**config.mk**
```make
export PLATFORM = ihp-sg13g2
export DESIGN_NAME = bitty_retire_tracker
export DESIGN_NICKNAME = d
export VERILOG_FILES = /design/src/rtl/bitty_pkg.sv /design/src/rtl/bitty_instr_fifo.sv /design/src/rtl/bitty_retire_tracker.sv
export SDC_FILE = /design/constraint.sdc
export NUM_CORES = 1
export LEC_CHECK = 0
export CORE_ASPECT_RATIO = 0.6
export CORE_MARGIN = 22
export CORE_UTILIZATION = 45
export CTS_CLUSTER_SIZE = 5
export DETAILED_ROUTE_END_ITERATION = 8
export DONT_BUFFER_PORTS = 1
export PLACE_DENSITY = 0.69
export SYNTH_ARGS = -nofsm -noshare
export SYNTH_HDL_FRONTEND = slang
export SYNTH_SLANG_ARGS = --single-unit
```
**constraint.sdc**
```tcl
create_clock -name clk -period 1.1 [get_ports clk]
set_input_delay 0.22 -clock clk [delete_from_list [all_inputs] [get_ports clk]]
set_output_delay 0.22 -clock clk [all_outputs]
set_load 0.1 [all_outputs]
```
**src/rtl/bitty_pkg.sv**
```systemverilog
// rtl/bitty_pkg.sv - shared widths for the bitty core, retire tracker and retirement monitor
package bitty_pkg;

    localparam int INSTR_W    = 16;
    localparam int REG_W      = 16;
    localparam int NUM_REGS   = 8;
    localparam int REG_ADDR_W = 3;

endpackage

```
**src/rtl/bitty_instr_fifo.sv**
```systemverilog
// rtl/bitty_instr_fifo.sv - in-order queue of issued instruction words awaiting retirement
//
// Ports:
//   clk, rst_n   clock, asynchronous active-low reset
//   push         write push_data (ignored while full)
//   push_data    word to enqueue
//   pop          remove head (ignored while empty)
//   pop_data     current head word, valid whenever empty=0
//   full, empty  occupancy flags decoded from the registered count
module bitty_instr_fifo #(
    parameter int W     = 16,
    parameter int DEPTH = 4
) (
    input  logic         clk,
    input  logic         rst_n,
    input  logic         push,
    input  logic [W-1:0] push_data,
    input  logic         pop,
    output logic [W-1:0] pop_data,
    output logic         full,
    output logic         empty
);

    localparam int PW = $clog2(DEPTH);
    localparam int CW = PW + 1;

    logic [W-1:0]  mem [DEPTH];
    logic [PW-1:0] wr_ptr;
    logic [PW-1:0] rd_ptr;
    logic [CW-1:0] count;
    logic          push_ok;
    logic          pop_ok;

    assign full     = (count == CW'(DEPTH));
    assign empty    = (count == '0);
    assign push_ok  = push && !full;
    assign pop_ok   = pop && !empty;
    assign pop_data = mem[rd_ptr];

    // Storage carries no reset; only the pointers/count define validity.
    always_ff @(posedge clk) begin
        if (push_ok) begin
            mem[wr_ptr] <= push_data;
        end
    end

    always_ff @(posedge clk or negedge rst_n) begin
        if (!rst_n) begin
            wr_ptr <= '0;
            rd_ptr <= '0;
            count  <= '0;
        end else begin
            if (push_ok) begin
                wr_ptr <= wr_ptr + PW'(1);
            end
            if (pop_ok) begin
                rd_ptr <= rd_ptr + PW'(1);
            end
            case ({push_ok, pop_ok})
                2'b10:   count <= count + CW'(1);
                2'b01:   count <= count - CW'(1);
                default: count <= count;
            endcase
        end
    end

endmodule

```
**src/rtl/bitty_retire_tracker.sv**
```systemverilog
// rtl/bitty_retire_tracker.sv - queues issued instructions and publishes a register snapshot per retire
//
// Ports:
//   clk, rst_n                 clock, asynchronous active-low reset
//   issue_valid/issue_instr    instruction issued by the core
//   issue_ready                queue has room (not full)
//   retire                     oldest in-flight instruction completes
//   wb_en/wb_addr/wb_data      write-back of the retiring instruction
//   done                       one-cycle pulse, snapshot outputs valid
//   instruction, reg0..reg7    retired word and post-retire shadow registers (held between retires)
//   overflow_err               sticky: issue while full
//   underflow_err              sticky: retire while empty
module bitty_retire_tracker #(
    parameter int INSTR_W = bitty_pkg::INSTR_W,
    parameter int REG_W   = bitty_pkg::REG_W,
    parameter int DEPTH   = 4
) (
    input  logic                            clk,
    input  logic                            rst_n,
    input  logic                            issue_valid,
    input  logic [INSTR_W-1:0]              issue_instr,
    output logic                            issue_ready,
    input  logic                            retire,
    input  logic                            wb_en,
    input  logic [bitty_pkg::REG_ADDR_W-1:0] wb_addr,
    input  logic [REG_W-1:0]                wb_data,
    output logic                            done,
    output logic [INSTR_W-1:0]              instruction,
    output logic [REG_W-1:0]                reg0,
    output logic [REG_W-1:0]                reg1,
    output logic [REG_W-1:0]                reg2,
    output logic [REG_W-1:0]                reg3,
    output logic [REG_W-1:0]                reg4,
    output logic [REG_W-1:0]                reg5,
    output logic [REG_W-1:0]                reg6,
    output logic [REG_W-1:0]                reg7,
    output logic                            overflow_err,
    output logic                            underflow_err
);

    import bitty_pkg::*;

    logic [INSTR_W-1:0] head_instr;
    logic               fifo_full;
    logic               fifo_empty;
    logic               pop_ok;
    logic [REG_W-1:0]   shadow [NUM_REGS];

    // The queue itself gates push on full and pop on empty; the same
    // qualification is repeated here for the done pulse and error flags.
    bitty_instr_fifo #(
        .W     (INSTR_W),
        .DEPTH (DEPTH)
    ) u_fifo (
        .clk       (clk),
        .rst_n     (rst_n),
        .push      (issue_valid),
        .push_data (issue_instr),
        .pop       (retire),
        .pop_data  (head_instr),
        .full      (fifo_full),
        .empty     (fifo_empty)
    );

    assign issue_ready = !fifo_full;
    assign pop_ok      = retire && !fifo_empty;

    always_ff @(posedge clk or negedge rst_n) begin
        if (!rst_n) begin
            done          <= 1'b0;
            instruction   <= '0;
            overflow_err  <= 1'b0;
            underflow_err <= 1'b0;
            for (int i = 0; i < NUM_REGS; i++) begin
                shadow[i] <= '0;
            end
        end else begin
            done <= pop_ok;
            if (pop_ok) begin
                instruction <= head_instr;
                if (wb_en) begin
                    shadow[wb_addr] <= wb_data;
                end
            end
            if (issue_valid && fifo_full) begin
                overflow_err <= 1'b1;
            end
            if (retire && fifo_empty) begin
                underflow_err <= 1'b1;
            end
        end
    end

    // Shadow registers only change on a retire, so they double as the
    // held snapshot outputs.
    assign reg0 = shadow[0];
    assign reg1 = shadow[1];
    assign reg2 = shadow[2];
    assign reg3 = shadow[3];
    assign reg4 = shadow[4];
    assign reg5 = shadow[5];
    assign reg6 = shadow[6];
    assign reg7 = shadow[7];

endmodule
```
**ihp-sg13g2_excerpts/config.mk**
```make
# From ihp-sg13g2/config.mk (excerpt)
# A value set with ?= is a default, which the design's own settings replace.
export DONT_USE_CELLS += \
sg13g2_lgcp_1 \
sg13g2_sighold \
sg13g2_slgcp_1 \
sg13g2_dfrbp_2
export CORE_MARGIN ?= 17.5
export PLACE_DENSITY ?= 0.65
export MIN_ROUTING_LAYER    ?= Metal2
export MAX_ROUTING_LAYER    ?= Metal5
```
**ihp-sg13g2_excerpts/tech.lef**
```lef
# From ihp-sg13g2/lef/sg13g2_tech.lef (excerpt)
LAYER Metal1
  TYPE ROUTING ;
  DIRECTION HORIZONTAL ;
  PITCH 0.42 ;
  WIDTH 0.16 ;
END Metal1
LAYER Metal2
  TYPE ROUTING ;
  DIRECTION VERTICAL ;
  PITCH 0.48 ;
  WIDTH 0.20 ;
END Metal2
LAYER Metal3
  TYPE ROUTING ;
  DIRECTION HORIZONTAL ;
  PITCH 0.42 ;
  WIDTH 0.20 ;
END Metal3
LAYER Metal4
  TYPE ROUTING ;
  DIRECTION VERTICAL ;
  PITCH 0.48 ;
  WIDTH 0.20 ;
END Metal4
LAYER Metal5
  TYPE ROUTING ;
  DIRECTION HORIZONTAL ;
  PITCH 0.42 ;
  WIDTH 0.20 ;
END Metal5
# From ihp-sg13g2/lef/sg13g2_stdcell.lef (excerpt)
SITE CoreSite
  CLASS CORE ;
  SIZE 0.48 BY 3.78 ;
END CoreSite
```
**ihp-sg13g2_excerpts/setRC.tcl**
```tcl
# From ihp-sg13g2/setRC.tcl (excerpt)
# kohm/um and pF/um, for estimates until the routed wires are extracted.
set_layer_rc -layer Metal2 -resistance 2.53519E-03 -capacitance 1.69121E-04
set_layer_rc -layer Metal3 -resistance 1.54329E-03 -capacitance 1.82832E-04
set_layer_rc -layer Metal4 -resistance 6.31424E-04 -capacitance 1.66454E-04
set_layer_rc -layer Metal5 -resistance 6.84051E-04 -capacitance 8.57431E-05
set_wire_rc -signal -resistance 2.07259E-03 -capacitance 1.73072E-04
set_wire_rc -clock -resistance 2.48603E-03 -capacitance 1.44812E-04
```
**ihp-sg13g2_excerpts/cells.lib**
```liberty
/* An excerpt, not the whole library; the values are those that the flow read. It holds, for a
   selection of cell families, the type with the most total area after synthesis of the first run.
   Some cells of the worst setup path after layout of the first run are included. Some of that
   path's arcs have their delay table, in full. Where several tables fit an arc's edges, the slowest
   sets its delay; tables that set no delay on this path are left out. Everything else is left out.
   */
/* ihp-sg13g2/lib/sg13g2_stdcell_typ_1p20V_25C.lib */
library (sg13g2_stdcell_typ_1p20V_25C) {
  delay_model : table_lookup;
  capacitive_load_unit (1,pf);
  leakage_power_unit : "1pW";
  time_unit : "1ns";
  voltage_unit : "1V";
  nom_temperature : 25;
  nom_voltage : 1.2;
  operating_conditions (sg13g2_stdcell_typ_1p20V_25C) {
    process : 1;
    temperature : 25;
    voltage : 1.2;
  }
  lu_table_template (TIMING_DELAY_7x7ds1) {
    variable_1 : input_net_transition;
    variable_2 : total_output_net_capacitance;
  }
  cell (sg13g2_buf_16) {
    area : 45.36;
    cell_leakage_power : 1385.39;
    pin (X) {
      direction : "output";
      function : "A";
      max_capacitance : 4.8;
    }
    pin (A) {
      direction : "input";
      capacitance : 0.0170499;
    }
  }
  cell (sg13g2_buf_2) {
    area : 9.072;
    pin (X) {
      direction : "output";
      function : "A";
      max_capacitance : 0.6;
      timing () {
        related_pin : "A";
        timing_sense : positive_unate;
        timing_type : combinational;
        cell_rise (TIMING_DELAY_7x7ds1) {
          index_1 ("0.0186, 0.0966, 0.174, 0.3294, 0.6408, 1.263, 2.5074");
          index_2 ("0.001, 0.0468, 0.078, 0.1296, 0.216, 0.36, 0.6");
          values ( \
            "0.0560683, 0.126202, 0.169967, 0.241918, 0.362315, 0.562233, 0.895548", \
            "0.0935084, 0.164723, 0.20844, 0.280341, 0.400506, 0.601202, 0.934418", \
            "0.117733, 0.190429, 0.234213, 0.306203, 0.42641, 0.626761, 0.960431", \
            "0.152792, 0.229717, 0.272788, 0.344359, 0.46425, 0.664215, 0.997503", \
            "0.200937, 0.287749, 0.330368, 0.401223, 0.520785, 0.719891, 1.05289", \
            "0.26609, 0.368462, 0.411913, 0.48229, 0.601108, 0.800279, 1.13212", \
            "0.354724, 0.48041, 0.528316, 0.600564, 0.719995, 0.917843, 1.24889" \
          );
        }
      }
    }
    pin (A) {
      direction : "input";
      capacitance : 0.00261926;
    }
  }
  cell (sg13g2_dfrbpq_1) {
    area : 48.9888;
    cell_leakage_power : 510.516;
    pin (Q) {
      direction : "output";
      function : "IQ";
      max_capacitance : 0.3;
    }
    pin (CLK) {
      direction : "input";
      capacitance : 0.00276968;
    }
    pin (D) {
      direction : "input";
      capacitance : 0.00141962;
    }
    pin (RESET_B) {
      direction : "input";
      capacitance : 0.00508666;
    }
    ff (IQ,IQN) {
      clear : "RESET_B'";
      clocked_on : "CLK";
      next_state : "D";
    }
  }
  cell (sg13g2_dfrbpq_2) {
    area : 50.8032;
    pin (Q) {
      direction : "output";
      function : "IQ";
      max_capacitance : 0.6;
      timing () {
        related_pin : "CLK";
        timing_sense : non_unate;
        timing_type : rising_edge;
        cell_rise (TIMING_DELAY_7x7ds1) {
          index_1 ("0.0186, 0.0966, 0.174, 0.3294, 0.6408, 1.263, 2.5074");
          index_2 ("0.001, 0.0468, 0.078, 0.1296, 0.216, 0.36, 0.6");
          values ( \
            "0.167479, 0.239245, 0.282804, 0.354412, 0.474129, 0.673521, 1.006", \
            "0.205028, 0.276785, 0.320311, 0.392013, 0.511729, 0.711206, 1.04357", \
            "0.230715, 0.302456, 0.345941, 0.417511, 0.537241, 0.736556, 1.0695", \
            "0.269105, 0.340814, 0.384362, 0.455974, 0.575667, 0.774967, 1.10725", \
            "0.3243, 0.396061, 0.439583, 0.511148, 0.630938, 0.830225, 1.16242", \
            "0.400433, 0.47233, 0.515871, 0.587529, 0.707205, 0.906748, 1.23883", \
            "0.502744, 0.575123, 0.618683, 0.690349, 0.810033, 1.00941, 1.34157" \
          );
        }
      }
    }
    pin (CLK) {
      direction : "input";
      capacitance : 0.00277906;
    }
    pin (D) {
      direction : "input";
      capacitance : 0.00142328;
    }
    pin (RESET_B) {
      direction : "input";
      capacitance : 0.00513072;
    }
    ff (IQ,IQN) {
      clear : "RESET_B'";
      clocked_on : "CLK";
      next_state : "D";
    }
  }
  cell (sg13g2_mux2_1) {
    area : 18.144;
    cell_leakage_power : 246.339;
    pin (X) {
      direction : "output";
      function : "(!S*A0)+(S*A1)";
      max_capacitance : 0.3;
      timing () {
        related_pin : "S";
        timing_sense : negative_unate;
        timing_type : combinational;
        when : "(A0 * !A1)";
        cell_fall (TIMING_DELAY_7x7ds1) {
          index_1 ("0.0186, 0.0966, 0.174, 0.3294, 0.6408, 1.263, 2.5074");
          index_2 ("0.001, 0.0234, 0.039, 0.0648, 0.108, 0.18, 0.3");
          values ( \
            "0.138607, 0.204684, 0.240811, 0.299048, 0.395457, 0.555442, 0.821987", \
            "0.171992, 0.237997, 0.274246, 0.332492, 0.428918, 0.58914, 0.855724", \
            "0.193266, 0.259153, 0.295551, 0.353757, 0.450214, 0.610351, 0.876965", \
            "0.223782, 0.289763, 0.326061, 0.384371, 0.480781, 0.640974, 0.90745", \
            "0.268417, 0.334422, 0.370815, 0.429111, 0.525507, 0.685743, 0.952196", \
            "0.330238, 0.396961, 0.433315, 0.491585, 0.588106, 0.748273, 1.01484", \
            "0.412935, 0.481315, 0.517845, 0.576458, 0.672935, 0.833431, 1.0999" \
          );
        }
      }
    }
    pin (A0) {
      direction : "input";
      capacitance : 0.00278055;
    }
    pin (A1) {
      direction : "input";
      capacitance : 0.00288461;
    }
    pin (S) {
      direction : "input";
      capacitance : 0.00505031;
    }
  }
}
```
* The excerpt's cells in the synthesized netlist of the first run
Instances and area:
- dfrbpq_1 | count 218, area of all instances 10679.6 sq um
- mux2_1 | count 202, area of all instances 3665.1 sq um
- buf_16 | count 9, area of all instances 408.2 sq um
- buf_2 | count 8, area of all instances 72.6 sq um
- other types (22) | count 106, area of all instances 1600.3 sq um
- all cells | count 543, area of all instances 16425.8 sq um

* Cell delays on the worst setup path of the routed design of the first run
Extracted parasitics: loads include the wires, and delays are computed at the effective capacitance, not at the whole load.
Start of the path: path type reg2reg, launch clock arrival 0.3050 ns
Arcs:
- dfrbpq_2 | pins CLK->Q, transitions rise->rise, wire delay to the input 0.0000 ns, input transition 0.0232 ns, fanout 3, output load 0.0153 pF, cell delay 0.1921 ns, arrival at the output 0.4971 ns
- or3_2 | pins A->X, transitions rise->rise, wire delay to the input 0.0001 ns, input transition 0.0442 ns, fanout 3, output load 0.0109 pF, cell delay 0.1048 ns, arrival at the output 0.6020 ns
- nand4_1 | pins A->Y, transitions rise->fall, wire delay to the input 0.0001 ns, input transition 0.0370 ns, fanout 1, output load 0.0046 pF, cell delay 0.0925 ns, arrival at the output 0.6946 ns
- buf_4 | pins A->X, transitions fall->fall, wire delay to the input 0.0000 ns, input transition 0.0884 ns, fanout 4, output load 0.0273 pF, cell delay 0.1143 ns, arrival at the output 0.8090 ns
- nor3_2 | pins B->Y, transitions fall->rise, wire delay to the input 0.0003 ns, input transition 0.0362 ns, fanout 2, output load 0.0088 pF, cell delay 0.1051 ns, arrival at the output 0.9143 ns
- buf_2 | pins A->X, transitions rise->rise, wire delay to the input 0.0001 ns, input transition 0.0894 ns, fanout 2, output load 0.0212 pF, cell delay 0.1212 ns, arrival at the output 1.0356 ns
- buf_8 | pins A->X, transitions rise->rise, wire delay to the input 0.0003 ns, input transition 0.0547 ns, fanout 6, output load 0.0571 pF, cell delay 0.0945 ns, arrival at the output 1.1303 ns
- mux2_1 | pins S->X, transitions rise->fall, wire delay to the input 0.0026 ns, input transition 0.0417 ns, fanout 1, output load 0.0036 pF, cell delay 0.1563 ns, arrival at the output 1.2893 ns
At the end point: data arrival time 1.2893 ns, required time 1.2864 ns, slack -0.0029 ns

==> results of run 1 <==
==> per-layer routing <==
layer | track usage, % | share of wire, % | up-vias
Metal1 | - | - | 2627
Metal5 | 0 | 0.0060 | -
Metal4 | 0 | 0.51 | 2
Metal2 | 18.3 | 54 | 2496
Metal3 | 13.1 | 46 | 40
==> synthesized netlist by cell type, drive strengths merged <==
library cell and n:
xor2 2, a21o 1, and2 1, inv 4, nor2b 4, xnor2 3, tiehi 1, mux2 208
nand4 2, o21ai 4, nand3b 1, dfrbpq 218, nor2 8, mux4 16, nor3 2, or3 1
nand2 8, nand3 1, a21oi 5, nand2b 5, buf 48
==> cells by family after synthesis <==
kind of cell,after synthesis,synth area share [%]
xor+xnor,5,0.442
buf+inv,52,5.36
simple gates,33,1.81
mux,224,26.8
compound gates,10,0.574
flops,218,65.0
other cells,1,0.0442
==> layout make-up <==
cell class,count,area share [%]
inverter,4,0.104
timing repair buffer,214,11.8
clock buffer,61,11.5
multi-input combinational,272,23.4
sequential,218,51.0
tie,64,2.21
clock inverter,1,0.0346
==> power groups by stage <==
| stage | logic (mW) | clock network [mW] | registers (mW) |
|---|---|---|---|
| CTS | 14.9 | 9.80 | 17.3 |
| global route | 15.4 | 10.1 | 17.5 |
| floorplan | 3.83 | 0 | 25.0 |
| finish | 14.8 | 9.72 | 17.2 |
| detailed placement | 14.8 | 0 | 17.2 |
| global placement | 14.7 | 0 | 17.1 |
==> repair_timing <==
item / 4_1_cts / 5_1_grt
setup endpoints to repair: 60 / 99
pin swaps: 1 / 3
setup buffers: 1 / 10
hold endpoints to repair: 0 / 2
resized for setup: 16 / 13
hold buffers: 0 / 2
==> stage by stage <==
stage,TNS [ns],setup slack [ns],hold slack (ns),instances
2_1_floorplan,-0.621,-0.00928,0.268,606
3_3_place_gp,-0.858,-0.0718,0.279,759
3_5_place_dp,-1.25,-0.0910,0.291,759
4_1_cts,-0.0374,-0.0374,0.0110,822
5_1_grt,-1.09,-0.0845,0.000376,834
6_report,-0.00377,-0.00292,0.0229,834
==> final timing paths <==
path	to	start	depth (start not counted)
max	reg0[4]	u_fifo.count[0]	7
min	reg4[8]	rst_n	0
max reg2reg	reg0[4]	u_fifo.count[0]	7
min reg2reg	u_fifo.rd_ptr[1]	u_fifo.rd_ptr[1]	1
max in group asynchronous	instruction[2]	rst_n	0
min in group clk	underflow_err	retire	2
==> metrics.cfg, run 1 <==
[logic_synthesis]
yosysWarnings=1
ys_seq_area_share_pct=65.0
yosys.area.top_type_share_pct=65.0
synth_cell_types=26
syn_area_um2=16400
synth-seq-cells=218
synthTopCellsByArea=dfrbpq_1 (65%), mux2_1 (22%), mux4_1 (3.7%)
syn_inst=543
yosysTopAreaCell=dfrbpq_1
syn_area_per_cell_um2=30.3

[place]
gp_congestion=0.583
hpwl_um=24600
placed_area_um2=18300
portBuffers=0

[power_and_ir_drop]
irDropWorstVdd_v=0.0172
power.total_mw=41.8
pwr-share-comb_pct=35.5
p_per_area_nw_per_um2=1990
p_sw_share_pct=34.8
seqPwrFrac_pct=41.2
switchingPower_mw=14.6
p_int_mw=27.2
leakage_nw=1110
power_frac_clock_pct=23.3

[grt]
grt_pass1_wl_um=48500
grt_max_degree=155
antenna_found_initial=0
grt_pass1_vias=5762
grt_overflow_total=0
grt_usage_pct=7.71

[clocking]
cts_buffers=53
worstSkewPairLatency_ns=0.31
cts.sinks=218
clk_pin_slew_worst_paths_ns=0.02
htree_levels=3
clk_path_buf_depth=3
cts_tree=built
clock-root-buffer=buf_8

[routing]
drt_pre_antenna_iters=4
num_vias=5165
wl_metal4_um=169
drt_iter0_markers=160
ant_nets=0
drt-metal2-wl_um=17900
wl_um=33300
vias_per_cell=6.19
wl_per_cell_um=39.9
drc=0
wl_metal3_um=15200

[sta]
finalCriticalPeriod_ns=1.10
slew-limit-headroom_pct=90.5
drv_fanout=0
grt_setup_unrepaired=yes
finClkSkew_ns=0.00540
hold_violations=0
tightest_slew_ns=0.238
setup_viol=2
setup_ws_ns=-0.00292
slew_violations=0
finalCritPeriodShare_pct=100
fmax_mhz=907

[setup_path]
critPathArrivalTime_ns=1.29
critPathBufInv=3
critPathMaxStageDelay_ns=0.19
crit_required_ns=1.29
cp-start-kind=flip-flop
cp-end-kind=flip-flop
r2r_slack_ns=-0.003
critical_path.top_delay_family=buffers and inverters
crit_type=flip-flop to flip-flop
cp_max_fo=6
slowest_stage=dfrbpq_2
crit_path_cell_trace=or3_2, nand4_1, buf_4, nor3_2, buf_2, buf_8, mux2_1

[floorplanning]
start_util_pct=46.4
die_area_um2=55800
fp.dieW_um=291
core_area_um2=35400
io_pins=188
fp.dieH_um=192
tapCellCount=0
rows=38

[final_layout]
final_cell_mix=dfrbpq_1 (215), mux2_1 (202), buf_2 (156)
nNetsFinal=867
top_register=u_fifo.mem
areaGrowthSynthToFinish_pct=27.7
largest_register_ffs=64
multi_input_area_um2=4900
drive_above_1_share_pct=33.2
insertedDiodeCount=0
final_util_pct=59.3
final_area_um2=21000
layout_commonest_cell=dfrbpq_1
register_area_um2=10700
fill_cells=1624

[outcome]
violations=negative setup slack
status=finished, violations left

[min_path]
hp-class=input pin to async pin

[flow_run]
drv_cap=0

No activity file was read; power rests on OpenSTA's default activity.
==> inputs of run 2 (changes only) <==
CORE_UTILIZATION = 56   (was 45)
CTS_BUF_LIST = sg13g2_buf_4 sg13g2_buf_8   (was unset)
PLACE_DENSITY = 0.83   (was 0.69)
clock period = 1 ns   (was 1.1 ns; I/O delays follow)
==> run 2 against run 1 <==
Against the previous run:
- the run still ends with negative setup slack unresolved
- utilization grew 11 points
- sequential share of layout area grew 2.3 points
- final cell count grew 1.2%
- critical path depth is the same
- sequential power grew 9.9%
- non-clock buffer count grew 10
- hold slack gained 0.016 ns
- final area shrank 4.3%
- first-iteration DRC count grew 59%
==> metrics.cfg, run 2 (synthesis gave the netlist of run 1 again) <==
[power_and_ir_drop]
irDropWorstVdd_v=0.0189
pwr-share-comb_pct=39.1
p_sw_share_pct=36.8
power.total_mw=42.0
switchingPower_mw=15.5
p_int_mw=26.6
leakage_nw=710
power_frac_clock_pct=15.8
p_per_area_nw_per_um2=2090
seqPwrFrac_pct=45.1

[final_layout]
layout_commonest_cell=dfrbpq_1
nNetsFinal=877
areaGrowthSynthToFinish_pct=22.2
multi_input_area_um2=4920
top_register=u_fifo.mem
drive_above_1_share_pct=34.0
final_util_pct=70.7
final_cell_mix=dfrbpq_1 (217), mux2_1 (202), buf_2 (166)
fill_cells=1098
register_area_um2=10700
insertedDiodeCount=0
stdcell_count=844
largest_register_ffs=64

[setup_path]
critical_path.startpoint=u_fifo.count[0]
reg2regPathDepth=7
cp-end-kind=flip-flop
crit_path_cell_trace=or3_2, nand4_1, buf_4, nor3_2, buf_2, buf_8, mux2_1
cp-start-kind=flip-flop
critical_path.top_delay_family=buffers and inverters
cp_max_fo=8
critPathArrivalTime_ns=1.26
slowest_stage=dfrbpq_1
critPathBufInv=3
crit_cells=7
crit_required_ns=1.15
critPathMaxStageDelay_ns=0.18
crit_type=flip-flop to flip-flop
r2r_start=u_fifo.count[0]

[sta]
setup_ws_ns=-0.114
tightest_slew_ns=0.235
hold_violations=0
finalCritPeriodShare_pct=111
fmax_mhz=897
drv_fanout=0
setup_viol=163
finalCriticalPeriod_ns=1.11
slew-limit-headroom_pct=90.6
finClkSkew_ns=0.00946
slew_violations=0
grt_setup_unrepaired=yes
setup_tns_ns=-9.38

[routing]
drc=0
vias_per_cell=6.18
wl_per_cell_um=38.2
ant_nets=0
wl_um=32300
drt_iter0_markers=255
num_vias=5217
drt_pre_antenna_iters=4

[clocking]
clk_pin_slew_worst_paths_ns=0.03
cts_tree=built
cts.sinks=218
hold_buffers=0
clk_path_buf_depth=3
clock-root-buffer=buf_8
worstSkewPairLatency_ns=0.28
htree_levels=3
cts_buffers=53

[floorplanning]
fp.dieH_um=177
core_area_um2=28400
start_util_pct=57.9
io_pins=188
fp.dieW_um=265
tapCellCount=0
die_area_um2=46800
rows=34

[place]
pre_cts_ws_ns=-0.203
gp_congestion=0.564
hpwl_um=23100
dp.cells=761
portBuffers=0

[grt]
grt_pass1_wl_um=47000
grt_pass1_vias=5699
grt_overflow_total=0
grt_usage_pct=8.84
antenna_found_initial=0
grt_max_degree=155

[outcome]
violations=negative setup slack
status=finished, violations left

[min_path]
hp-class=input pin to async pin

[flow_run]
drv_cap=0

-- run 2: cell types whose count changed in the layout (fill, tap and decap cells not counted), moves of 4 or more --
cell | before | now
buf_8 | 32 | 89
buf_16 | 52 | 4
buf_4 | 13 | 2
buf_2 | 156 | 166
inv_1 | 4 | 8
-- run 2: power by group through the flow --
stage                     Sequential (mW)  Combinational, mW  Clock, mW
final                                18.9               16.4       6.65
after global routing                 19.2               17.0       7.02
after CTS                            18.9               16.4       6.69
after detailed placement             18.9               16.3          0
after global placement               18.8               16.0          0
after floorplan                      27.5               4.29          0
-- run 2: final cells by class --
class | instances | share of cell area [%]
clock buffers | 57 | 6.70
clock inverters | 5 | 0.145
inverters | 4 | 0.108
multi-input cells | 272 | 24.5
flip-flops and latches | 218 | 53.2
tie cells | 64 | 2.31
repair buffers | 224 | 13.0
-- run 2: per-layer routing --
layer	up-vias	track usage (%)	routed length [µm]
Metal4	3	0.141	682
Metal2	2482	22.8	18000
Metal5	-	0	23
Metal1	2643	-	-
Metal3	89	13.5	13600
-- run 2: worst paths after layout --
kind                            endpoint  slack [ns]
setup reg to reg                reg1[12]       -0.11
setup / recovery                reg1[12]       -0.11
hold / removal                   reg4[2]        0.04
min in group clk           underflow_err        0.05
max in group asynchronous       reg7[14]        0.78
hold reg to reg             overflow_err        0.29
-- run 2: through the flow --
| stage | instance area [µm²] | hold WS (ns) |
|---|---|---|
| floorplan | 17000 | 0.268 |
| global placement | 18000 | 0.281 |
| detailed placement | 18000 | 0.277 |
| CTS | 19800 | 0.0289 |
| global route | 20100 | 0.0227 |
| finish | 20100 | 0.0385 |
-- run 2: repair_timing --
| item | CTS | global route |
|---|---|---|
| resized for setup | 43 | 22 |
| setup buffers | 13 | 9 |
| pin swaps | 4 | 7 |
| endpoints found under the setup margin | 180 | 197 |
-- run 2: worst register-to-register path: stages (launching register included) --
cell and delay, ns:
dfrbpq_1 0.18, or3_2 0.10, nand4_1 0.11, buf_4 0.12, nor3_2 0.10, buf_2 0.12
buf_8 0.09, mux2_1 0.16
==> inputs of run 3 (changes only) <==
PLACE_DENSITY = 0.79   (was 0.83)
==> run 3 against run 2 <==
Against the previous run:
- the flow still finishes with violations (negative setup slack)
- final area up 0.42%
- sequential share of layout area down 0.21 points
- sequential power about the same
- clock-buffer cell count unchanged
- register-to-register slack worse by 0.03 ns
- flip-flop and latch count unchanged
- clock power about the same
- via count up 0.29%
- total power up 0.24%
- die area unchanged
- critical endpoint is now reg1[4]
- largest cell class unchanged
==> metrics.cfg, run 3 (synthesis gave the netlist of run 1 again) <==
[place]
pre_cts_ws_ns=-0.175
dp.cells=764
hpwl_um=23800
portBuffers=0
gp_congestion=0.573

[routing]
drt_pre_antenna_iters=4
drt_iter0_markers=261
ant_nets=0
drc=0
num_vias=5232
vias_per_cell=6.23
wl_per_cell_um=38.7
wl_um=32500

[power_and_ir_drop]
power_frac_clock_pct=15.8
power.total_mw=42.1
p_sw_share_pct=36.6
pwr-share-comb_pct=39.4
seqPwrFrac_pct=44.9
irDropWorstVdd_v=0.0262
p_per_area_nw_per_um2=2090
p_int_mw=26.7
switchingPower_mw=15.4
leakage_nw=704

[setup_path]
critPathArrivalTime_ns=1.30
critPathMaxStageDelay_ns=0.19
crit_type=flip-flop to flip-flop
cp-start-kind=flip-flop
critPathBufInv=3
crit_path_cell_trace=or3_2, nand4_1, buf_2, nor3_2, buf_2, buf_8, mux2_1
critical_path.top_delay_family=buffers and inverters
crit_required_ns=1.15
slowest_stage=dfrbpq_2
crit_cells=7
cp_max_fo=6
reg2regPathDepth=7
path_common_cell=buf_2
cp-end-kind=flip-flop

[sta]
slew-limit-headroom_pct=90.2
fmax_mhz=871
setup_viol=193
setup_ws_ns=-0.148
hold_violations=0
tightest_slew_ns=0.247
drv_fanout=0
slew_violations=0
finClkSkew_ns=0.00770
whs_ns=0.0377
finalCriticalPeriod_ns=1.15
grt_setup_unrepaired=yes
finalCritPeriodShare_pct=115

[floorplanning]
start_util_pct=57.9
rows=34
core_area_um2=28400
die_area_um2=46800
tapCellCount=0
fp.dieW_um=265
io_pins=188
fp.dieH_um=177

[outcome]
violations=negative setup slack
status=finished, violations left

[clocking]
clk_pin_slew_worst_paths_ns=0.03
cts_tree=built
hold_buffers=0
cts.sinks=218
clock-root-buffer=buf_8
clk_path_buf_depth=3
worstSkewPairLatency_ns=0.27
htree_levels=3
cts_buffers=53

[grt]
grt_max_degree=155
grt_overflow_total=0
antenna_found_initial=0
grt_pass1_wl_um=47200
grt_usage_pct=8.89
grt_pass1_vias=5821

[final_layout]
fill_cells=1108
top_register=u_fifo.mem
drive_above_1_share_pct=34.9
register_area_um2=10700
areaGrowthSynthToFinish_pct=22.7
layout_commonest_cell=dfrbpq_1
insertedDiodeCount=0
final_cell_mix=dfrbpq_1 (216), mux2_1 (202), buf_2 (166)
nNetsFinal=873
final_util_pct=71.0
stdcell_count=840
largest_register_ffs=64
multi_input_area_um2=4920

[min_path]
hp-class=input pin to async pin

[flow_run]
drv_cap=0

-- run 3: worst register-to-register path, delay by kind of cell, from the launching register on --
| kind | cells | stage delay [ns] |
|---|---|---|
| buffers and inverters | 3 | 0.38 |
| and+or+nand+nor | 3 | 0.30 |
| DFF | 1 | 0.19 |
| muxes | 1 | 0.16 |
-- run 3: final timing paths --
path                                      start  slack (ns)        endpoint
worst max-delay path            u_fifo.count[1]       -0.15         reg1[4]
worst min register to register    underflow_err        0.28   underflow_err
worst min-delay path                      rst_n        0.04         reg4[4]
worst max register to register  u_fifo.count[1]       -0.15         reg1[4]
max in group asynchronous                 rst_n        0.75  instruction[3]
min in group clk                         retire        0.05   underflow_err
-- run 3: stage by stage --
stage | instance area [µm²] | setup TNS, ns
floorplan | 17000 | -12.07
global placement | 18100 | -12.20
detailed placement | 18100 | -16.87
CTS | 20000 | -7.00
global route | 20200 | -22.71
finish | 20200 | -12.17
-- run 3: layout make-up --
| cell class | count | share of cell area [%] |
|---|---|---|
| clock inverters | 5 | 0.144 |
| flip-flops and latches | 218 | 53.0 |
| tie cells | 64 | 2.30 |
| clock buffers | 57 | 6.67 |
| inverters | 4 | 0.108 |
| multi-input cells | 272 | 24.4 |
| repair buffers | 220 | 13.4 |
-- run 3: repair_timing --
action / in CTS / in global routing
hold endpoints to repair: 0 / 0
resized for setup: 57 / 22
pin swaps: 3 / 6
setup buffers: 9 / 7
setup endpoints to repair: 196 / 207
-- run 3: power by group through the flow --
stage | clock network [mW] | logic [mW] | registers (mW)
after global placement | 0 | 16.1 | 18.8
final | 6.64 | 16.6 | 18.9
after CTS | 6.67 | 16.6 | 18.9
after detailed placement | 0 | 16.3 | 18.9
after global routing | 7.00 | 17.1 | 19.2
after floorplan | 0 | 4.29 | 27.5
-- run 3: metal layers --
layer	GRT usage [%]	vias to the layer above	routed length, µm
Metal3	14.3	44	14300
Metal5	0	-	0
Metal4	0.0939	0	323
Metal2	22.0	2556	17900
Metal1	-	2632	-
